## src/rtl/dmem_arbiter.sv

```systemverilog
// Two-port round-robin arbiter in front of the single data-memory port.
// Grant and memory mux are combinational; the load response is registered.
module dmem_arbiter #(
    parameter int BITNESS   = 32,
    parameter int MAX_BURST = 4,
    parameter int CNT_WIDTH = 3
) (
    input  logic               clk_i,
    input  logic               rst_i,
    input  logic [1:0]         req_i,
    input  logic [1:0]         we_i,
    input  logic [BITNESS-1:0] addr0_i,
    input  logic [BITNESS-1:0] addr1_i,
    input  logic [BITNESS-1:0] wdata0_i,
    input  logic [BITNESS-1:0] wdata1_i,
    input  logic [2:0]         ctrl0_i,
    input  logic [2:0]         ctrl1_i,
    output logic [1:0]         gnt_o,
    output logic [1:0]         rvalid_o,
    output logic [BITNESS-1:0] rdata_o,
    output logic [BITNESS-1:0] mem_addr_o,
    output logic [BITNESS-1:0] mem_wdata_o,
    output logic               mem_we_o,
    output logic [2:0]         mem_ctrl_o,
    input  logic [BITNESS-1:0] mem_rdata_i,
    output logic               busy_o
);

    localparam logic [CNT_WIDTH-1:0] BurstMax = CNT_WIDTH'(MAX_BURST);

    logic                 ownerVld_q, ownerVld_d;
    logic                 owner_q, owner_d;
    logic                 last_q, last_d;
    logic [CNT_WIDTH-1:0] burstCnt_q, burstCnt_d;
    logic [1:0]           rvalid_q, rvalid_d;
    logic [BITNESS-1:0]   rdata_q, rdata_d;

    logic                 gntAny;
    logic                 gntPort;

    // Grant is forced off while reset is held so no write can slip through.
    always_comb begin
        gntAny  = 1'b0;
        gntPort = 1'b0;
        if (!rst_i) begin
            case (req_i)
                2'b01: begin
                    gntAny  = 1'b1;
                    gntPort = 1'b0;
                end
                2'b10: begin
                    gntAny  = 1'b1;
                    gntPort = 1'b1;
                end
                2'b11: begin
                    gntAny = 1'b1;
                    if (ownerVld_q && (burstCnt_q < BurstMax)) begin
                        gntPort = owner_q;
                    end else begin
                        gntPort = ~last_q;
                    end
                end
                default: begin
                    gntAny  = 1'b0;
                    gntPort = 1'b0;
                end
            endcase
        end
    end

    assign gnt_o = gntAny ? (gntPort ? 2'b10 : 2'b01) : 2'b00;

    always_comb begin
        mem_addr_o  = '0;
        mem_wdata_o = '0;
        mem_we_o    = 1'b0;
        mem_ctrl_o  = 3'b010;
        if (gntAny) begin
            mem_addr_o  = gntPort ? addr1_i  : addr0_i;
            mem_wdata_o = gntPort ? wdata1_i : wdata0_i;
            mem_ctrl_o  = gntPort ? ctrl1_i  : ctrl0_i;
            mem_we_o    = we_i[gntPort];
        end
    end

    always_comb begin
        ownerVld_d = ownerVld_q;
        owner_d    = owner_q;
        last_d     = last_q;
        burstCnt_d = burstCnt_q;
        rvalid_d   = 2'b00;
        rdata_d    = rdata_q;
        if (gntAny) begin
            ownerVld_d = 1'b1;
            owner_d    = gntPort;
            last_d     = gntPort;
            // A new owner starts a fresh burst; the same owner counts up and saturates.
            if (!ownerVld_q || (gntPort != owner_q)) begin
                burstCnt_d = CNT_WIDTH'(1);
            end else if (burstCnt_q >= BurstMax) begin
                burstCnt_d = BurstMax;
            end else begin
                burstCnt_d = burstCnt_q + CNT_WIDTH'(1);
            end
            if (!we_i[gntPort]) begin
                rvalid_d = gntPort ? 2'b10 : 2'b01;
                rdata_d  = mem_rdata_i;
            end
        end else begin
            ownerVld_d = 1'b0;
            burstCnt_d = '0;
        end
    end

    always_ff @(posedge clk_i or posedge rst_i) begin
        if (rst_i) begin
            ownerVld_q <= 1'b0;
            owner_q    <= 1'b0;
            last_q     <= 1'b1;
            burstCnt_q <= '0;
            rvalid_q   <= 2'b00;
            rdata_q    <= '0;
        end else begin
            ownerVld_q <= ownerVld_d;
            owner_q    <= owner_d;
            last_q     <= last_d;
            burstCnt_q <= burstCnt_d;
            rvalid_q   <= rvalid_d;
            rdata_q    <= rdata_d;
        end
    end

    assign rvalid_o = rvalid_q;
    assign rdata_o  = rdata_q;
    assign busy_o   = ownerVld_q;

endmodule

```

## config.mk

```make
export PLATFORM = ihp-sg13g2
export DESIGN_NAME = dmem_arbiter
export DESIGN_NICKNAME = d
export VERILOG_FILES = /design/src/rtl/dmem_arbiter.sv
export SDC_FILE = /design/constraint.sdc
export NUM_CORES = 1
export LEC_CHECK = 0
export ABC_CLOCK_PERIOD_IN_PS = 3500
export BUFFER_PORTS_ARGS = -buffer_cell sg13g2_buf_2
export CELL_PAD_IN_SITES_DETAIL_PLACEMENT = 0
export CELL_PAD_IN_SITES_GLOBAL_PLACEMENT = 1
export CORE_ASPECT_RATIO = 1.25
export CORE_MARGIN = 35
export CORE_UTILIZATION = 25
export CTS_CLUSTER_DIAMETER = 30
export DETAILED_ROUTE_END_ITERATION = 8
export PLACE_DENSITY_LB_ADDON = 0.1
export SYNTH_ARGS = -nofsm -noshare
export SYNTH_HDL_FRONTEND = slang
export SYNTH_SLANG_ARGS = --single-unit
```

## constraint.sdc

```tcl
create_clock -name clk_i -period 3.5 [get_ports clk_i]
set_clock_uncertainty 0.15 [all_clocks]
set_input_delay 0.875 -clock clk_i [delete_from_list [all_inputs] [get_ports clk_i]]
set_output_delay 0.875 -clock clk_i [all_outputs]
set_load 0.01 [all_outputs]
```

==> impl_results.md, run 1 <==
- Cell area after synthesis: 5180 um2
- Crit end category: output port
- Root buf cell: buf_8
- Minimum clock period: 3030 ps
- Max-fanout violation count: 0
- Vias in the first global route: 4092
- Share of cells above drive strength 1: 44.0%
- CP max stage delay: 300 ps
- Leak: 785 nW
- Peak supply drop: 0.00366 V
- GRT Util Overall: 7.21%
- Crit path max-delay cell type: o21ai_1
- Cts repair resizes: 0
- Critical path's most frequent cell: buf_2
- Worst slew pin tran: 471 ps
- Fin cells: 675
- Pin count of the biggest net entering global routing: 9
- Pwr Total: between 0.0015 and 0.002 W
- Hold EP: rdata_o[31]
- Chip Height: 231 um
- Clk buf depth: 2
- Critical Path RT: 2470 ps
- RSZ-0062 raised after global routing: false
- Dpl ws: 455 ps
- Routed vias: 3782
- Maxcap violations: 0
- CTS sink cnt: 40
- Routed wire length: 25900 um
- Buf+Inv Stages, Crit Path: 6
- Via density: 5.60
- Worst Reg-to-Reg Cells: 6
- Seq cells post-synth: 40
- Final setup TNS: 0 ps
- Starting Density: 26.0%
- Worst setup margin: 469 ps
- Final Hold Viols: 0
- Largest delay share family, worst path: buffers and inverters
- Crit start category: input port
- Critical Path AT: 2010 ps
- DRT antenna net count: 0
- Hold path start: rdata_o[31]
- Cts hold-fix bufs: 0
- Synthesized instance count: approximately 360
- Initial antenna violation count: 0
- Post-route DRC violation count: 0
- Routability cong.: 0.640
- Setup bufs post-CTS: 0
- Worst skew pair latency: 170 ps
- Seq/Total Area, Yosys: 37.8%
- Relative slew slack: 81.2%
- HPWL Detailed: 22900 um
- F_max: 0.330 GHz
- Flop2flop setup slack: 1520 ps
- Layout area overhead: 55.7%
- Starting DRT DRC Count: 172
- Die Wd: a little under 200 um
- # rows: 41
- Levels on crit path: 8
- First-pass DRT Iterations: 4
- Hold crit path type: reg -> reg
- CP Max Fanout: 8
- TritonCTS clock tree: done
- Reg-to-Reg End: rdata_o[27]
- First-pass GRT wire length: 34700 um
- Yosys cell types: 22
- H-Tree Depth: 3
- Mean Syn Cell Area: 14.3 um2
- Reg2reg start: busy_o
- Final nets: between 800 and 900
- Setup-failing EPs final: 0
- GR Overflow Total: 0
- Mapped Nets: 534
- # Taps: 0
- # port buffers: 276
- Ant. Diodes: 0
- Status: complete, no violations
- Max-slew violations: 0
- Crit path cell chain: buf_2, inv_1, o21ai_1, buf_1, buf_2, buf_1, a21oi_1, buf_2
- Hold depth: 1
- PwrDens: 189 nW/um2
- Final period utilization: 86.6%
- Final Util: approximately two fifths
- CTS clock-pin slew for the worst setup and hold paths: 30 ps
- Core area: between 15000 and 20000 um2
- WS Path Type: in -> out
- Drt wl/cell: between 30 and 40 um
- CTS Buf Count: 9
- Die area: 45900 um2
- Ys Warns: 1
- Placed Cells incl. Taps: 666
- I/O Pins: 277
[state kept, by name, indices dropped and copies added, names as in the netlist]
register,flops
burstCnt_q,3
last_q,1
rdata_o,32
rvalid_o,2
owner_q,1
busy_o,1
[Yosys cell counts]
master     n  area [um2]
buf_1     37         269
nor2_1     4        29.0
and2_1     2        18.1
nor2b_1    2        18.1
nand3_1   73         662
nand2b_1   3        27.2
nand2_1    2        14.5
nor3_1     3        27.2
mux2_1    35         635
a21o_1     3        38.1
buf_2      3        27.2
xor2_1     1        14.5
a21oi_1   71         644
dfrbpq_1  40        1960
buf_8      3        70.8
nand3b_1   1        12.7
or2_1      1        9.07
o21ai_1   69         626
a22oi_1    1        10.8
inv_1      5        27.2
buf_4      2        29.0
nor2b_2    1        12.7
[cells by family (layout without fill, tap and decap cells)]
| logic type | after synthesis | count (layout) | share of synthesized area (%) |
|---|---|---|---|
| XOR/XNOR | 1 | 1 | 0.280 |
| AND/OR/NAND/NOR | 92 | 92 | 16.0 |
| flip-flops | 40 | 40 | 37.8 |
| AO/OA/AOI/OAI | 144 | 144 | 25.5 |
| multiplexers | 35 | 35 | 12.3 |
| buffers and inverters | 50 | 363 | 8.16 |
[per-layer routing]
metal / share of wire (%) / global-route usage (%) / vias to the layer above / wire (um)
Metal5: 0 / 0 / - / 0
Metal1: - / - / 1971 / -
Metal3: 51 / 13.1 / 40 / 13300
Metal4: 1.2 / 0.159 / 0 / 312
Metal2: 47 / 15.8 / 1771 / 12300
[report_power, final]
group | internal [W] | switching, W
clock network | 0.000188 | 0.000115
registers | 0.000740 | 0.0000308
logic | 0.000219 | 0.000227
total | 0.00115 | 0.000373
[cells in the final DEF (no fill, tap or decap)]
| master | netlist | layout |
|---|---|---|
| xor2_1 | 1 | 1 |
| dfrbpq_1 | 40 | 40 |
| nor2b_2 | 1 | 1 |
| or2_1 | 1 | 1 |
| o21ai_1 | 69 | 69 |
| nor2b_1 | 2 | 2 |
| buf_1 | 37 | 62 |
| nand2_1 | 2 | 2 |
| buf_2 | 3 | 286 |
| nand2b_1 | 3 | 3 |
| a21oi_1 | 71 | 71 |
| mux2_1 | 35 | 35 |
| and2_1 | 2 | 2 |
| nor2_1 | 4 | 4 |
| nand3b_1 | 1 | 1 |
| a22oi_1 | 1 | 1 |
| inv_1 | 5 | 5 |
| nor3_1 | 3 | 3 |
| nand3_1 | 73 | 73 |
| buf_8 | 3 | 10 |
| a21o_1 | 3 | 3 |
[worst max path at each step]
stage               slack [ps]        endpoint  start
finish                     470  mem_addr_o[25]  rst_i
global route               350  mem_addr_o[21]  rst_i
CTS                        450  mem_addr_o[25]  rst_i
detailed placement         460  mem_addr_o[25]  rst_i
global placement           470  mem_addr_o[25]  rst_i
floorplan                  490  mem_addr_o[19]  rst_i
[worst register-to-register path, stage delays in order (launching register included)]
cell and delay (ps):
dfrbpq_1 220, nor2b_2 200, mux2_1 270, a22oi_1 400, buf_2 260, buf_2 180
mux2_1 190
[through the flow]
stage	area, um2	hold slack [ps]
final	8070	163
after global routing	8070	175
after global placement	7850	158
after detailed placement	7850	159
after CTS	8070	168
after floorplan	5180	137
[layout make-up]
| type | count | area (um2) |
|---|---|---|
| inverters | 5 | 27.2 |
| repair buffers | 349 | 3070 |
| clock buffers | 9 | 212 |
| fillers | 1331 | 11900 |
| flip-flops and latches | 40 | 1960 |
| multi-input cells | 272 | 2800 |
No activity file was read; power rests on OpenSTA's default activity.
==> run 2: changes to the inputs <==
--- a/config.mk
+++ b/config.mk
@@ -5,6 +5,7 @@
 export SDC_FILE = /design/constraint.sdc
 export NUM_CORES = 1
 export LEC_CHECK = 0
+export ABC_AREA = 1
 export ABC_CLOCK_PERIOD_IN_PS = 3500
 export BUFFER_PORTS_ARGS = -buffer_cell sg13g2_buf_2
 export CELL_PAD_IN_SITES_DETAIL_PLACEMENT = 0
==> impl_results.md, run 2 <==
- Status: complete, no violations
- Starting DRT DRC Count: 99
- Ys Warns: 1
- Setup bufs post-CTS: 0
- CTS sink cnt: 40
- GRT Util Overall: 6.65%
- Final Hold Viols: 0
- Die area: 45000 um2
- Hold depth: 2
- Via density: 4.86
- Reg2reg start: burstCnt_q[2]
- Main synth FF type: dfrbpq_1
- DRT antenna net count: 0
- Final nets: 888
- Cts hold-fix bufs: 0
- H-Tree Depth: 3
- Most common cell after layout, fill and taps aside: buf_2
- Worst slew pin tran: 242 ps
- Most frequent cell after synthesis: inv_1
- Max-fanout violation count: 0
- Setup-failing EPs final: 0
- Area leader, netlist: dfrbpq_1
- Critical path's most frequent cell: buf_2
- Mean Syn Cell Area: 12.4 um2
- First-pass GRT wire length: just over 30000 um
- GR Overflow Total: 0
- Critical Path AT: 1940 ps
- Switch share: 23.6%
- Vias in the first global route: 3746
- Initial antenna violation count: 0
- Share of cells above drive strength 1: 45.0%
- Layout area overhead: 55.6%
- Placed Cells incl. Taps: around 710
- Max FFs per register: 32
- Filler cells: 1364
- Mapped Nets: between 500 and 600
- HPWL Detailed: between 20000 and 25000 um
- Core area: 19600 um2
- WS Path Type: in -> out
- Clk pwr share: 21.9%
- Worst Reg-to-Reg Cells: 13
- Hold slack: 134 ps
- CP startpoint: req_i[1]
- Cell Int Power: roughly 0.0011 W
- Worst skew pair latency: approximately 170 ps
- Routed wire length: 23300 um
- Seq/Total Area, Yosys: 38.9%
- Commonest cells in the synthesized netlist: inv_1 (73), o21ai_1 (70), a21oi_1 (68)
- Final setup TNS: 0 ps
- Critical Path RT: roughly 2500 ps
- Synth top area share: about two fifths
- Cell area after synthesis: between 5000 and 6000 um2
- Fin cells: 714
- Peak supply drop: 0.00405 V
- Crit start category: input port
- PwrDens: 178 nW/um2
- Flop2flop setup slack: 1610 ps
- Routability cong.: 0.646
- Ant. Diodes: 0
- Crit path cell chain: buf_2, nor2b_1, nand2_1, buf_2, buf_1, buf_1, o21ai_1, a21oi_1, buf_2
- I/O Pins: 277
- Commonest non-fill, non-tap cells in the layout: buf_2 (278), inv_1 (73), o21ai_1 (70)
- # Taps: 0
- Maxcap violations: 0
- CTS clock-pin slew for the worst setup and hold paths: 30 ps
- Post-route DRC violation count: 0
- F_max: 0.337 GHz
- Minimum clock period: 2970 ps
- Relative slew slack: 90.3%
- Die Wd: 197 um
- TritonCTS clock tree: done
- Routed vias: about 3500
- Crit end category: output port
- Top cells by area, synth: dfrbpq_1 (39%), o21ai_1 (13%), a21oi_1 (12%)
- Hold crit path type: reg -> reg
- Pin count of the biggest net entering global routing: 9
- Starting Density: 25.6%
- Drt wl/cell: roughly 33 um
- CP max stage delay: 180 ps
- CTS Buf Count: 9
- Leak: around 770 nW
- Max-slew violations: 0
- Seq cells post-synth: 40
- Hold EP: rdata_o[25]
- Chip Height: between 200 and 250 um
- # port buffers: 276
- Reg power frac: 53.1%
- # rows: 41
- First-pass DRT Iterations: 4
- Reg-to-Reg End: rdata_o[15]
- Synthesized instance count: approximately 410
- Cts repair resizes: 0
- Sw power: 0.000329 W
- CP Max Fanout: 8
- Final Util: 39.9%
- Yosys cell types: 17
- Crit path max-delay cell type: nand2_1
- Final period utilization: 84.7%
- RSZ-0062 raised after global routing: false
- Clk buf depth: 2
- Hold path start: rdata_o[25]
- Root buf cell: buf_8
- Logic gate share of total power: 25.1%
## run 2: cell types whose count changed in the layout (fill, tap and decap cells not counted), sizes merged, moves of 2 or more
cell | previous run | this run
nand3 | 73 | 36
a21o | 3 | 1
and2 | 2 | 0
a21oi | 71 | 68
nand2 | 2 | 72
buf | 358 | 343
mux2 | 35 | 0
inv | 5 | 74
## run 2: cells by family after synthesis
kind of cell	Yosys count	synth area share, %
AOI/OAI and AO/OA	139	25.1
and+or+nand+nor	118	21.0
buffers and inverters	108	15.0
DFF	40	38.9
## run 2: worst max-delay path by stage
| stage | endpoint | slack (ps) | cells after the start |
|---|---|---|---|
| finish | mem_wdata_o[25] | 530 | 9 |
| global route | mem_addr_o[24] | 340 | 9 |
| CTS | mem_addr_o[24] | 490 | 9 |
| detailed placement | mem_wdata_o[5] | 490 | 10 |
| global placement | mem_addr_o[9] | 520 | 9 |
| floorplan | mem_addr_o[0] | 270 | 8 |
## run 2: per-stage QoR
step	instance area, um2	setup WS, ps	power [W]
2_1_floorplan	5030	273	0.000900
3_3_place_gp	7620	524	0.00111
3_5_place_dp	7620	486	0.00111
4_1_cts	7830	485	0.00142
5_1_grt	7830	335	0.00147
6_report	7830	535	0.00140
## run 2: power by group through the flow
stage	logic (W)	clock network (W)	registers, W
3_3_place_gp	0.000360	0	0.000745
3_5_place_dp	0.000361	0	0.000747
5_1_grt	0.000393	0.000330	0.000748
2_1_floorplan	0.000142	0	0.000758
6_report	0.000350	0.000305	0.000741
4_1_cts	0.000362	0.000312	0.000742
## run 2: cell type report
type	count	area [um2]	area share (%)
multi-input cells	257	2320	29.6
flip-flops and latches	40	1960	25.0
clock buffers	9	212	2.71
inverters	74	408	5.21
repair buffers	334	2930	37.4
## run 2: layer usage
metal | track usage (%) | routed length [um] | vias up
Metal1 | - | - | 1953
Metal2 | 13.0 | 10300 | 1501
Metal3 | 13.5 | 12900 | 16
Metal4 | 0 | 82 | 0
Metal5 | 0 | 0 | -
## run 2: critical path, delay by kind of cell
kind	cells	cell delay [ps]
AOI/OAI and AO/OA	2	170
buffers and inverters	5	570
and+or+nand+nor	2	320
==> run 3: changes to the inputs <==
--- a/config.mk
+++ b/config.mk
@@ -6,7 +6,7 @@
 export NUM_CORES = 1
 export LEC_CHECK = 0
 export ABC_AREA = 1
-export ABC_CLOCK_PERIOD_IN_PS = 3500
+export ABC_CLOCK_PERIOD_IN_PS = 2600
 export BUFFER_PORTS_ARGS = -buffer_cell sg13g2_buf_2
 export CELL_PAD_IN_SITES_DETAIL_PLACEMENT = 0
 export CELL_PAD_IN_SITES_GLOBAL_PLACEMENT = 1
==> constraint.sdc (replaced) <==
create_clock -name clk_i -period 2.6 [get_ports clk_i]
set_clock_uncertainty 0.15 [all_clocks]
set_input_delay 0.65 -clock clk_i [delete_from_list [all_inputs] [get_ports clk_i]]
set_output_delay 0.65 -clock clk_i [all_outputs]
set_load 0.01 [all_outputs]
==> impl_results.md, run 3 (same netlist as run 2, synthesis figures left out) <==
- DRT antenna net count: 0
- Worst slew pin tran: 239 ps
- Most common cell after layout, fill and taps aside: buf_2
- Pwr Total: 0.00190 W
- First-pass GRT wire length: around 32000 um
- Max FFs per register: 32
- Minimum clock period: 2410 ps
- TritonCTS clock tree: done
- CTS Buf Count: 9
- Final nets: 898
- CTS sink cnt: 40
- # rows: 41
- Final setup TNS: 0 ps
- Final Util: 40.7%
- Die area: between 40000 and 50000 um2
- Via density: around 5
- Critical Path AT: approximately 1600 ps
- # port buffers: 276
- Starting Density: 25.6%
- Setup bufs post-CTS: 0
- H-Tree Depth: 3
- Relative slew slack: ~90%
- Buf+Inv Stages, Crit Path: 6
- Drt wl/cell: 33.0 um
- F_max: between 0.4 and 0.5 GHz
- Final period utilization: 92.7%
- Max-slew violations: 0
- Crit start category: input port
- Crit path max-delay cell type: buf_1
- Layout area overhead: 58.7%
- I/O Pins: 277
- Max-fanout violation count: 0
- Cts repair resizes: 0
- Vias in the first global route: 3932
- Hold crit path type: reg -> reg
- CP Max Fanout: 8
- CTS clock-pin slew for the worst setup and hold paths: 30 ps
- Largest delay share family, worst path: buffers and inverters
- Pin count of the biggest net entering global routing: 9
- Initial antenna violation count: 0
- GR Overflow Total: 0
- Crit end category: output port
- PwrDens: 238 nW/um2
- Leak: approximately 760 nW
- Starting DRT DRC Count: 140
- Die Wd: 197 um
- Routed wire length: 23900 um
- Ant. Diodes: 0
- GRT Util Overall: 6.77%
- Clk buf depth: 2
- Crit path cell chain: buf_2, inv_2, o21ai_1, inv_1, buf_1, buf_1, o21ai_1, a21oi_1, buf_2
- WS Path Type: in -> out
- Peak supply drop: between 0.004 and 0.005 V
- Commonest non-fill, non-tap cells in the layout: buf_2 (287), inv_1 (72), o21ai_1 (70)
- # Taps: 0
- CP max stage delay: 220 ps
- Maxcap violations: 0
- Share of cells above drive strength 1: 46.8%
- Status: complete, no violations
- Root buf cell: buf_8
- First-pass DRT Iterations: 4
- Worst skew pair latency: 170 ps
- Routability cong.: 0.663
- Chip Height: 229 um
- Final Hold Viols: 0
- Post-route DRC violation count: 0
- Cts hold-fix bufs: 0
- Routed vias: 3614
- Core area: 19600 um2
- Critical Path RT: between 1500 and 2000 ps
- RSZ-0062 raised after global routing: false
- Setup-failing EPs final: 0
- HPWL Detailed: 21600 um
==> run 3: cell types whose count changed in the layout (fill, tap and decap cells not counted), sizes merged <==
| cell | before | now |
|---|---|---|
| buf | 343 | 353 |
==> run 3: area by class of cell <==
cell class / instances / area, um2
fillers: 1356 / 11700
inverters: 74 / 410
flip-flops and latches: 40 / 1960
clock buffers: 9 / 212
multi-input cells: 257 / 2320
repair buffers: 344 / 3080
==> run 3: path summary, 6_finish.rpt <==
path / from / endpoint / slack (ps) / depth (start not counted)
worst min register to register: rdata_o[21] / rdata_o[21] / 130 / 2
worst min-delay path: rdata_o[21] / rdata_o[21] / 130 / 2
max in group asynchronous: rst_i / rdata_o[1] / 1030 / 5
worst max-delay path: rst_i / mem_addr_o[27] / 190 / 9
worst max register to register: busy_o / rdata_o[2] / 720 / 14
min in group asynchronous: rst_i / rdata_o[27] / 710 / 3
==> run 3: power by group <==
group	switching (W)	total [W]	internal, W
Sequential	0.0000408	0.000999	0.000958
Clock	0.000158	0.000412	0.000254
Combinational	0.000253	0.000488	0.000235
Total	0.000452	0.00190	0.00145
==> run 3: worst min-delay path, stage by stage (launching register included) <==
cell	delay (ps)
dfrbpq_1	180
nand2_2	30
nand2_1	40
==> run 3: stage by stage <==
step	area, um2	cells	hold slack [ps]	worst slack, ps
after floorplan	5030	405	142	146
after global placement	7770	715	126	175
after detailed placement	7770	715	128	163
after CTS	7990	724	137	161
after global routing	7990	724	151	62.3
final	7990	724	134	191
==> run 3: layer usage <==
layer / routed length, um / up-vias / share of wire [%] / track usage [%]
Metal1: - / 1978 / - / -
Metal2: 11200 / 1588 / 47 / 14.4
Metal3: 12400 / 44 / 52 / 12.8
Metal4: 208 / 4 / 0.87 / 0
Metal5: 61 / - / 0.26 / 0
